File: src/rtl/id_stage_hzd_if.sv
// IF/ID latch bundle presented to the decode stage.
// IF drives the instruction side; ID returns the load-use stall.
interface id_stage_hzd_if #(
    parameter int DATA_W = 32
);
    logic              if_id_valid;
    logic [31:0]       if_id_instr;
    logic [DATA_W-1:0] if_id_npc;
    logic              stall_if;

    modport master (
        output if_id_valid,
        output if_id_instr,
        output if_id_npc,
        input  stall_if
    );

    modport slave (
        input  if_id_valid,
        input  if_id_instr,
        input  if_id_npc,
        output stall_if
    );
endinterface

File: src/rtl/id_stage_hzd.sv
// Decode stage: regfile, control decode, load-use hazard, ID/EX latch.
// Optional macro ID_WB_BYPASS_EN: same-cycle writeback write-through.
module id_stage_hzd #(
    parameter int DATA_W  = 32,
    parameter int RADDR_W = 5
) (
    input  logic               clk,
    input  logic               rst,
    id_stage_hzd_if.slave      ifid,
    input  logic               wb_reg_write,
    input  logic [RADDR_W-1:0] wb_rd,
    input  logic [DATA_W-1:0]  wb_data,
    input  logic               flush,
    input  logic               hold,
    output logic               id_ex_valid,
    output logic [1:0]         id_ex_wb,
    output logic [2:0]         id_ex_mem,
    output logic [3:0]         id_ex_ex,
    output logic [DATA_W-1:0]  id_ex_npc,
    output logic [DATA_W-1:0]  id_ex_rd1,
    output logic [DATA_W-1:0]  id_ex_rd2,
    output logic [DATA_W-1:0]  id_ex_imm,
    output logic [RADDR_W-1:0] id_ex_rs,
    output logic [RADDR_W-1:0] id_ex_rt,
    output logic [RADDR_W-1:0] id_ex_rd
);
    localparam int NREG = 2 ** RADDR_W;

    logic [DATA_W-1:0]  rf_q [NREG];
    logic [5:0]         op;
    logic [RADDR_W-1:0] rs, rt, rd;
    logic [DATA_W-1:0]  rd1, rd2, imm;
    logic [1:0]         wb_c;
    logic [2:0]         mem_c;
    logic [3:0]         ex_c;
    logic               wr_en, hazard, bubble;

    logic               valid_q, valid_d;
    logic [1:0]         wb_q, wb_d;
    logic [2:0]         mem_q, mem_d;
    logic [3:0]         ex_q, ex_d;
    logic [DATA_W-1:0]  npc_q, rd1_q, rd2_q, imm_q;
    logic [RADDR_W-1:0] rs_q, rt_q, rd_q;

    assign op    = ifid.if_id_instr[31:26];
    assign rs    = RADDR_W'(ifid.if_id_instr[25:21]);
    assign rt    = RADDR_W'(ifid.if_id_instr[20:16]);
    assign rd    = RADDR_W'(ifid.if_id_instr[15:11]);
    assign imm   = {{(DATA_W-16){ifid.if_id_instr[15]}}, ifid.if_id_instr[15:0]};
    assign wr_en = wb_reg_write && (wb_rd != '0);

`ifdef ID_WB_BYPASS_EN
    assign rd1 = (rs == '0) ? '0 : (wr_en && wb_rd == rs) ? wb_data : rf_q[rs];
    assign rd2 = (rt == '0) ? '0 : (wr_en && wb_rd == rt) ? wb_data : rf_q[rt];
`else
    assign rd1 = (rs == '0) ? '0 : rf_q[rs];
    assign rd2 = (rt == '0) ? '0 : rf_q[rt];
`endif

    always_comb begin
        wb_c  = '0;
        mem_c = '0;
        ex_c  = '0;
        unique case (1'b1)
            op == 6'b000000: begin wb_c = 2'b01; ex_c = 4'b1100; end
            op == 6'b100011: begin wb_c = 2'b11; mem_c = 3'b010; ex_c = 4'b0001; end
            op == 6'b101011: begin mem_c = 3'b001; ex_c = 4'b0001; end
            op == 6'b000100: begin mem_c = 3'b100; ex_c = 4'b0100; end
            op == 6'b001000: begin wb_c = 2'b01; ex_c = 4'b0011; end
            default: ;
        endcase
    end

    // Load in EX whose destination feeds either source in ID.
    assign hazard = valid_q && mem_q[1] && (rt_q != '0) && ifid.if_id_valid &&
                    ((rt_q == rs) || (rt_q == rt));
    assign ifid.stall_if = hazard && !flush && !hold;
    assign bubble = flush || hazard || !ifid.if_id_valid;

    always_comb begin
        valid_d = ifid.if_id_valid && !flush && !hazard;
        wb_d    = bubble ? 2'b00 : wb_c;
        mem_d   = bubble ? 3'b000 : mem_c;
        ex_d    = bubble ? 4'b0000 : ex_c;
    end

    always_ff @(posedge clk or negedge rst) begin
        if (!rst) begin
            for (int i = 0; i < NREG; i++) rf_q[i] <= '0;
        end else if (wr_en) begin
            rf_q[wb_rd] <= wb_data;
        end
    end

    always_ff @(posedge clk or negedge rst) begin
        if (!rst) begin
            valid_q <= 1'b0;
            wb_q    <= '0;
            mem_q   <= '0;
            ex_q    <= '0;
            npc_q   <= '0;
            rd1_q   <= '0;
            rd2_q   <= '0;
            imm_q   <= '0;
            rs_q    <= '0;
            rt_q    <= '0;
            rd_q    <= '0;
        end else if (!hold) begin
            valid_q <= valid_d;
            wb_q    <= wb_d;
            mem_q   <= mem_d;
            ex_q    <= ex_d;
            npc_q   <= ifid.if_id_npc;
            rd1_q   <= rd1;
            rd2_q   <= rd2;
            imm_q   <= imm;
            rs_q    <= rs;
            rt_q    <= rt;
            rd_q    <= rd;
        end
    end

    assign id_ex_valid = valid_q;
    assign id_ex_wb    = wb_q;
    assign id_ex_mem   = mem_q;
    assign id_ex_ex    = ex_q;
    assign id_ex_npc   = npc_q;
    assign id_ex_rd1   = rd1_q;
    assign id_ex_rd2   = rd2_q;
    assign id_ex_imm   = imm_q;
    assign id_ex_rs    = rs_q;
    assign id_ex_rt    = rt_q;
    assign id_ex_rd    = rd_q;
endmodule

File: src/flat_wrapper.sv
// flat-port wrapper written by rule: the top's interface ports become plain ports
module id_stage_hzd_flat 
#(
    parameter int DATA_W  = 32,
    parameter int RADDR_W = 5
)
  (clk, rst, wb_reg_write, wb_rd, wb_data, flush, hold, id_ex_valid, id_ex_wb, id_ex_mem, id_ex_ex, id_ex_npc, id_ex_rd1, id_ex_rd2, id_ex_imm, id_ex_rs, id_ex_rt, id_ex_rd, ifid_if_id_valid, ifid_if_id_instr, ifid_if_id_npc, ifid_stall_if);
  id_stage_hzd_if #(.DATA_W(DATA_W)) ifid_i ();
  input  logic clk;
  input  logic rst;
  input  logic wb_reg_write;
  input  logic [RADDR_W-1:0] wb_rd;
  input  logic [DATA_W-1:0] wb_data;
  input  logic flush;
  input  logic hold;
  output logic id_ex_valid;
  output logic [1:0] id_ex_wb;
  output logic [2:0] id_ex_mem;
  output logic [3:0] id_ex_ex;
  output logic [DATA_W-1:0] id_ex_npc;
  output logic [DATA_W-1:0] id_ex_rd1;
  output logic [DATA_W-1:0] id_ex_rd2;
  output logic [DATA_W-1:0] id_ex_imm;
  output logic [RADDR_W-1:0] id_ex_rs;
  output logic [RADDR_W-1:0] id_ex_rt;
  output logic [RADDR_W-1:0] id_ex_rd;
  input wire logic [$bits(ifid_i.if_id_valid)-1:0] ifid_if_id_valid;
  input wire logic [$bits(ifid_i.if_id_instr)-1:0] ifid_if_id_instr;
  input wire logic [$bits(ifid_i.if_id_npc)-1:0] ifid_if_id_npc;
  output wire logic [$bits(ifid_i.stall_if)-1:0] ifid_stall_if;
  assign ifid_i.if_id_valid = ifid_if_id_valid;
  assign ifid_i.if_id_instr = ifid_if_id_instr;
  assign ifid_i.if_id_npc = ifid_if_id_npc;
  assign ifid_stall_if = ifid_i.stall_if;
  id_stage_hzd #(.DATA_W(DATA_W), .RADDR_W(RADDR_W)) u_core (.clk(clk), .rst(rst), .ifid(ifid_i), .wb_reg_write(wb_reg_write), .wb_rd(wb_rd), .wb_data(wb_data), .flush(flush), .hold(hold), .id_ex_valid(id_ex_valid), .id_ex_wb(id_ex_wb), .id_ex_mem(id_ex_mem), .id_ex_ex(id_ex_ex), .id_ex_npc(id_ex_npc), .id_ex_rd1(id_ex_rd1), .id_ex_rd2(id_ex_rd2), .id_ex_imm(id_ex_imm), .id_ex_rs(id_ex_rs), .id_ex_rt(id_ex_rt), .id_ex_rd(id_ex_rd));
endmodule
File: config.mk
export PLATFORM = ihp-sg13g2
export DESIGN_NAME = id_stage_hzd_flat
export DESIGN_NICKNAME = d
export VERILOG_FILES = /design/src/rtl/id_stage_hzd_if.sv /design/src/rtl/id_stage_hzd.sv /design/src/flat_wrapper.sv
export SDC_FILE = /design/constraint.sdc
export NUM_CORES = 2
export LEC_CHECK = 0
export ABC_AREA = 1
export BUFFER_PORTS_ARGS = -buffer_cell sg13g2_buf_2
export CORE_AREA = 18 18 525 528
export DETAILED_ROUTE_END_ITERATION = 6
export DIE_AREA = 0 0 543 546
export PLACE_DENSITY = 0.67
export SLEW_MARGIN = 20
export SYNTH_ARGS = -nofsm -noshare
export SYNTH_HDL_FRONTEND = slang
export SYNTH_SLANG_ARGS = --single-unit
File: constraint.sdc
create_clock -name clk -period 2.6 [get_ports clk]
set_clock_uncertainty 0.1 [all_clocks]
set_input_delay 0.13 -clock clk [delete_from_list [all_inputs] [get_ports clk]]
set_output_delay 0.13 -clock clk [all_outputs]
set_load 0.02 [all_outputs]
# ---- Word level (Yosys, flattened, before mapping)
# Index checks and enable logic that the tools add are counted.
dict set report word_totals {
  output_inout_bits 154
  latchBits 0
  input_bits 107
  ram_bits 0
  word_cells 97
  romBits 0
  regBits 1161
  mem_count 0
}
dict set report classes {
  addsub 0
  n_eq_ne 6
  shift 0
  n_mux 17
  div 0
  bitwise_logic 3
  n_mul 0
  reduce_logical 24
  n_lt_le_gt_ge 4
}
# op count
set op_table {}
lappend op_table {{bitwise mux 1024 bit} 1}
lappend op_table {{binary-select mux 32 bit (select 5 bit)} 2}
lappend op_table {{2-to-1 mux 32 bit} 7}
lappend op_table {{demux 32 bit (select 5 bit)} 1}
lappend op_table {{>= comparator 6 bit, second input constant} 3}
lappend op_table {{NOT 5 -> 6 bit} 3}
lappend op_table {{case mux 4 bit (4 select lines)} 1}
lappend op_table {{equality test 6 bit, second input constant} 2}
lappend op_table {{equality test 5 bit} 2}
lappend op_table {{logical AND 1 bit} 10}
lappend op_table {{logical NOT 5 bit} 2}
lappend op_table {{nonzero test 5 bit} 2}
lappend op_table {{case mux 3 bit (3 select lines)} 1}
lappend op_table {{equality test 6 x 3 -> 1 bit, second input constant} 1}
lappend op_table {{equality test 6 x 4 -> 1 bit, second input constant} 1}
lappend op_table {{logical NOT 6 bit} 1}
lappend op_table {{less-than comparator 6 x 1 -> 1 bit, second input constant} 1}
lappend op_table {{logical NOT 1 bit} 4}
lappend op_table {{2-to-1 mux 4 bit} 1}
lappend op_table {{case mux 2 bit (2 select lines)} 1}
lappend op_table {{OR reduction 2 bit} 2}
lappend op_table {{logical OR 1 bit} 3}
lappend op_table {{2-to-1 mux 3 bit} 1}
lappend op_table {{2-to-1 mux 2 bit} 1}

# ---- Depth between registers and ports, before layout
dict set report depth {
  word_depth 7
  mapped_depth 15
  ltp_nobuf 11
}

# ---- Least setup slack after synthesis
# Ideal clock, no wire load.
dict set report synth_path {
  kind {in2reg}
  startpoint {in ifid_if_id_instr[23]}
  endpoint {reg u_core.rd1_q[29] (netlist: u_core.id_ex_rd1[29])}
  path_buffers 6
  stages 13
  setup_slack_ns 1.368
  setup_time_ns 0.119
  arrival_ns 1.013
  cell_sequence {buf_8 inv_4 buf_16 nor2_2 buf_8 buf_16 buf_16 buf_16 a221oi_1 o21ai_1 nand2b_1 nand2_1 nand2_1}
}
dict set report synth_via {
  elab_chain_cells 5
  elab_cells_between_ends 6
}
# item line
set synth_lines {}
lappend synth_lines {{start: declaration} flat_wrapper.sv:28} ;# input wire logic [$bits(ifid_i.if_id_instr)-1:0] ifid_if_id_instr;
lappend synth_lines {{NOT 5 -> 6 bit (not written as such)} id_stage_hzd.sv:56} ;# assign rd1 = (rs == '0) ? '0 : rf_q[rs];
lappend synth_lines {{binary-select mux 32 bit (select 5 bit)} id_stage_hzd.sv:56}
lappend synth_lines {{2-to-1 mux 32 bit (not written as such) (2 in series)} id_stage_hzd.sv:56}
lappend synth_lines {{2-to-1 mux 32 bit *} id_stage_hzd.sv:56}
lappend synth_lines {{end signal: assignment} id_stage_hzd.sv:114} ;# rd1_q <= rd1;
lappend synth_lines {{end: declaration} id_stage_hzd.sv:42} ;# logic [DATA_W-1:0] npc_q, rd1_q, rd2_q, imm_q;
# Every way passes the cells marked *; elsewhere a longest branch is shown, timed or not. The select of a mux whose other input is x is not followed.
# A chain may end at the register's enable or synchronous reset.

# ---- Worst setup path in the final report
dict set report layout_path {
  startpoint {in wb_rd[4]}
  endpoint {reg u_core.rf_q[385] in the netlist's numbering}
}
dict set report layout_via {
  elab_chain_cells 6
  elab_cells_between_ends 9
}
# item line
set layout_lines {}
lappend layout_lines {{start: declaration} flat_wrapper.sv:12} ;# input logic [RADDR_W-1:0] wb_rd;
lappend layout_lines {{NOT 5 -> 6 bit (not written as such)} id_stage_hzd.sv:91} ;# rf_q[wb_rd] <= wb_data;
lappend layout_lines {{>= comparator 6 bit (not written as such) / less-than comparator 6 x 1 -> 1 bit (equally long branches)} id_stage_hzd.sv:91}
lappend layout_lines {{logical AND 1 bit (not written as such)} id_stage_hzd.sv:91}
lappend layout_lines {{2-to-1 mux 32 bit (not written as such)} id_stage_hzd.sv:91}
lappend layout_lines {{demux 32 bit (select 5 bit)} id_stage_hzd.sv:91}
lappend layout_lines {{bitwise mux 1024 bit} id_stage_hzd.sv:91}
lappend layout_lines {{end signal: indexed assignment} id_stage_hzd.sv:91}
lappend layout_lines {{end: declaration} id_stage_hzd.sv:29} ;# logic [DATA_W-1:0] rf_q [NREG];
# Parallel ways exist; a longest one is shown, timed or not.

==> flow_summary_export.csv <==
group,metric,value,unit
logic_synthesis,synth_area,114900,um^2
timing,worst_slew_pin_slew,0.7085,ns
logic_synthesis,synthTopCellsByCount,"nand2_1, o21ai_1, dfrbpq_1, a21oi_1, nand3_1",
logic_synthesis,ys_seq_area_frac,0.4787,
clock_tree,cts_buffers,190,
logic_synthesis,synth.avg_cell_area,15.05,um^2
logic_synthesis,synth_area_leader_cell,"dfrbpq_1",
clock_tree,cts.clk_slew.worst_paths,0.03,ns
timing,setup_tns,0,ns
floorplan,core,256500,um^2
setup_path,cp_slowest_cell,"nand2_1",
timing,drv_fanout,2,
setup_path,crit_buf_inv,5,
clock_tree,clock-sinks,1123,
setup_path,regToRegEndpoint,"u_core.id_ex_mem[2]",
timing,min_period_over_period,0.7769,
setup_path,critPathTopFamily,"buffers and inverters",
global_routing,grtUsageTotal,0.1440,
logic_synthesis,ys_types,32,
logic_synthesis,ys_ff_latch,1123,
place,post-dp-hpwl,262.3,mm
layout,ff_latch_area,55010,um^2
logic_synthesis,yosys-top-cells-area,"dfrbpq_1, o21ai_1, nand2_1",
timing,final-setup-viol-count,0,
logic_synthesis,syn-num-nets,7744,
clock_tree,clk_latency,0.46,ns
detailed_routing,first_pass_iters,5,
setup_path,cp_max_fo,7,
logic_synthesis,synth_ff_type,"dfrbpq_1",
global_routing,grt_max_degree,17,
global_routing,grt_pass1_vias,58870,
setup_path,critPathKind,"input port to register",
floorplan,fp.dieH,546,um
setup_path,required,2.78,ns
floorplan,row_count,134,
timing,min_period,2.020,ns
floorplan,die_area,296500,um^2
timing,hold_violations,0,
worst_hold_path,whs_path_depth,4,
timing,max_freq,0.4950,GHz
status,failed_checks,"fanout limit",
clock_tree,cts_resized,0,
setup_path,cp_slowest_stage_delay,0.65,ns
logic_synthesis,ys_warn_count,1,
flow_run,maxCapViolCount,0,
setup_path,crit_cells,9,
setup_path,r2r_start,"u_core.id_ex_rt[2]",
setup_path,crit_path_start,"wb_rd[4]",
clock_tree,cts_tree,"built",
layout,finalNonFillerCells,8816,
setup_path,r2r_cells,8,
detailed_routing,final_antenna_net_count,0,
logic_synthesis,synth_top_cell_area_share,0.4787,
pwr,max-vdd-ir-drop,16590,uV
worst_hold_path,hold_path_class,"input port to register",
detailed_routing,routedWlPerCell,39.17,um
pwr,p_leak,8861,nW
clock_tree,cts_max_path_buffers,4,
detailed_routing,drt_wl_total,345.3,mm
detailed_routing,dr_total_vias,63650,
setup_path,cp.arrival,2.20,ns
clock_tree,clockRootBuffer,"buf_16",
setup_path,r2r_setup_slack,1.03,ns
global_routing,antenna_found_initial,5,
logic_synthesis,synth_cells,7637,
setup_path,startpoint_type,"input port",
layout,multi_input_area,45920,um^2
floorplan,die_w,543,um
clock_tree,htreeDepth,5,
status,status,"finished, violations left",
detailed_routing,drt-vias-per-instance,7.220,
floorplan,tap_cells,0,
detailed_routing,drc_errors,0,
global_routing,grt-ovfl-total,0,
layout,final_nets,8902,
place,place_congestion,0.5543,
detailed_routing,drt_iter0_markers,6058,
timing,report.final.slew_viol_count,0,
timing,rsz0062_at_grt,"no",
timing,slew_headroom,0.7174,
layout,n_fill_cell,14590,
floorplan,io_pins,261,
logic_synthesis,yosysMostFrequentCell,"nand2_1",
pwr,powerDensity,406.5,nW/um^2
worst_hold_path,min_from,"wb_rd[0]",
layout,drive_above_1_share,0.07539,
setup_path,worst_path_most_repeated_cell,"nand2_1",
layout,synthToLayoutAreaGrowth,11.11,%
setup_path,cp-endpoint,"u_core.rf_q[385]",
setup_path,worstPathCellList,"dlygate4sd3_1, buf_2, inv_1, nor3_2, nand2_1, buf_4, buf_1, nand2_1, o21ai_1",
place,dp.cells,8472,
floorplan,initial_core_util,0.4481,
place,portBuffers,260,
global_routing,grt_pass1_wl,486.0,mm
setup_path,end_kind,"register",
## worst min-delay path by stage
stage,slack [ns],endpoint
CTS,0.02,u_core.id_ex_npc[10]
detailed placement,0.18,u_core.rf_q[145]
finish,0.12,u_core.rf_q[890]
global route,0.004,u_core.id_ex_imm[9]
global placement,0.18,u_core.rf_q[840]
floorplan,0.13,u_core.id_ex_ex[0]
## final cells by class
class,count,share of cell area
Antenna cell,9,0.0003836
Clock buffer,204,0.07246
Inverter,458,0.01975
Multi-Input combinational cell,5287,0.3596
Sequential cell,1123,0.4308
Timing Repair Buffer,1735,0.1170
## worst register-to-register path, stage delays in order, from the launching register on
cell           delay [ns]
dfrbpq_1             0.25
xor2_1               0.16
nor2_1               0.06
nand2_1              0.04
nand2_1              0.10
nand2_2              0.10
nand4_1              0.14
o21ai_1              0.11
dlygate4sd3_1        0.39
## through the flow
step	worst slack, ns	utilization	instance area [um^2]	hold WS (ns)	total power (W)
floorplan	1.368	-	114900	0.1270	0.03239
CTS	0.7070	0.4954	127100	0.01735	0.05152
finish	0.5800	0.4979	127700	0.1209	0.05191
detailed placement	0.3580	0.4533	116300	0.1812	0.03452
global placement	0.3457	0.4533	116300	0.1777	0.03433
global route	0.5924	0.4977	127700	0.003952	0.05322
## power breakdown
group,internal (W),switching [W]
sequential,0.0273,0.00160
clock,0.0114,0.00572
combinational,0.00216,0.00368
## kinds of logic (layout without fill, tap and decap cells)
| kind of cell | Yosys count | in the layout | synth area share |
|---|---|---|---|
| AND/OR/NAND/NOR | 2639 | 2639 | 0.1814 |
| AO/OA/AOI/OAI | 2590 | 2590 | 0.2093 |
| buffers and inverters | 1227 | 2397 | 0.1218 |
| flip-flops | 1123 | 1123 | 0.4787 |
| multiplexers | 48 | 48 | 0.007578 |
| XOR/XNOR | 10 | 10 | 0.001263 |
| other | 0 | 9 | 0 |
## metal layers
| layer | vias up | routed length, um | track usage |
|---|---|---|---|
| Metal5 | - | 2760 | 0.002472 |
| Metal3 | 4176 | 164400 | 0.2490 |
| Metal4 | 187 | 32890 | 0.01386 |
| Metal1 | 28980 | - | - |
| Metal2 | 30310 | 145200 | 0.3173 |
## what timing repair did
item / 4_1_cts / 5_1_grt
hold endpoints to repair: 263 / 35
hold buffers: 96 / 35
setup buffers: 0 / 0
## layout by cell type, fill, tap and decap left out, drive strengths merged, types with 8 or more instances in the layout
master / n
nor2: 130
nand4: 8
a22oi: 125
nor2b: 22
mux2: 48
inv: 458
dlygate4sd3: 131
a21o: 15
a221oi: 48
buf: 1808
antennanp: 9
dfrbpq: 1123
nand3: 631
o21ai: 1604
nand2: 1642
nor3: 49
a21oi: 798
nand2b: 141
## flip-flops by register name, indices dropped and copies added, names as in the netlist
signal	count
u_core.id_ex_valid	1
u_core.id_ex_mem	3
u_core.id_ex_imm	15
u_core.id_ex_npc	32
u_core.id_ex_rd2	32
u_core.rf_q	992
u_core.id_ex_rd	1
u_core.id_ex_wb	1
u_core.id_ex_ex	4
u_core.id_ex_rs	5
u_core.id_ex_rd1	32
u_core.id_ex_rt	5
No activity file was read; power rests on OpenSTA's default activity.
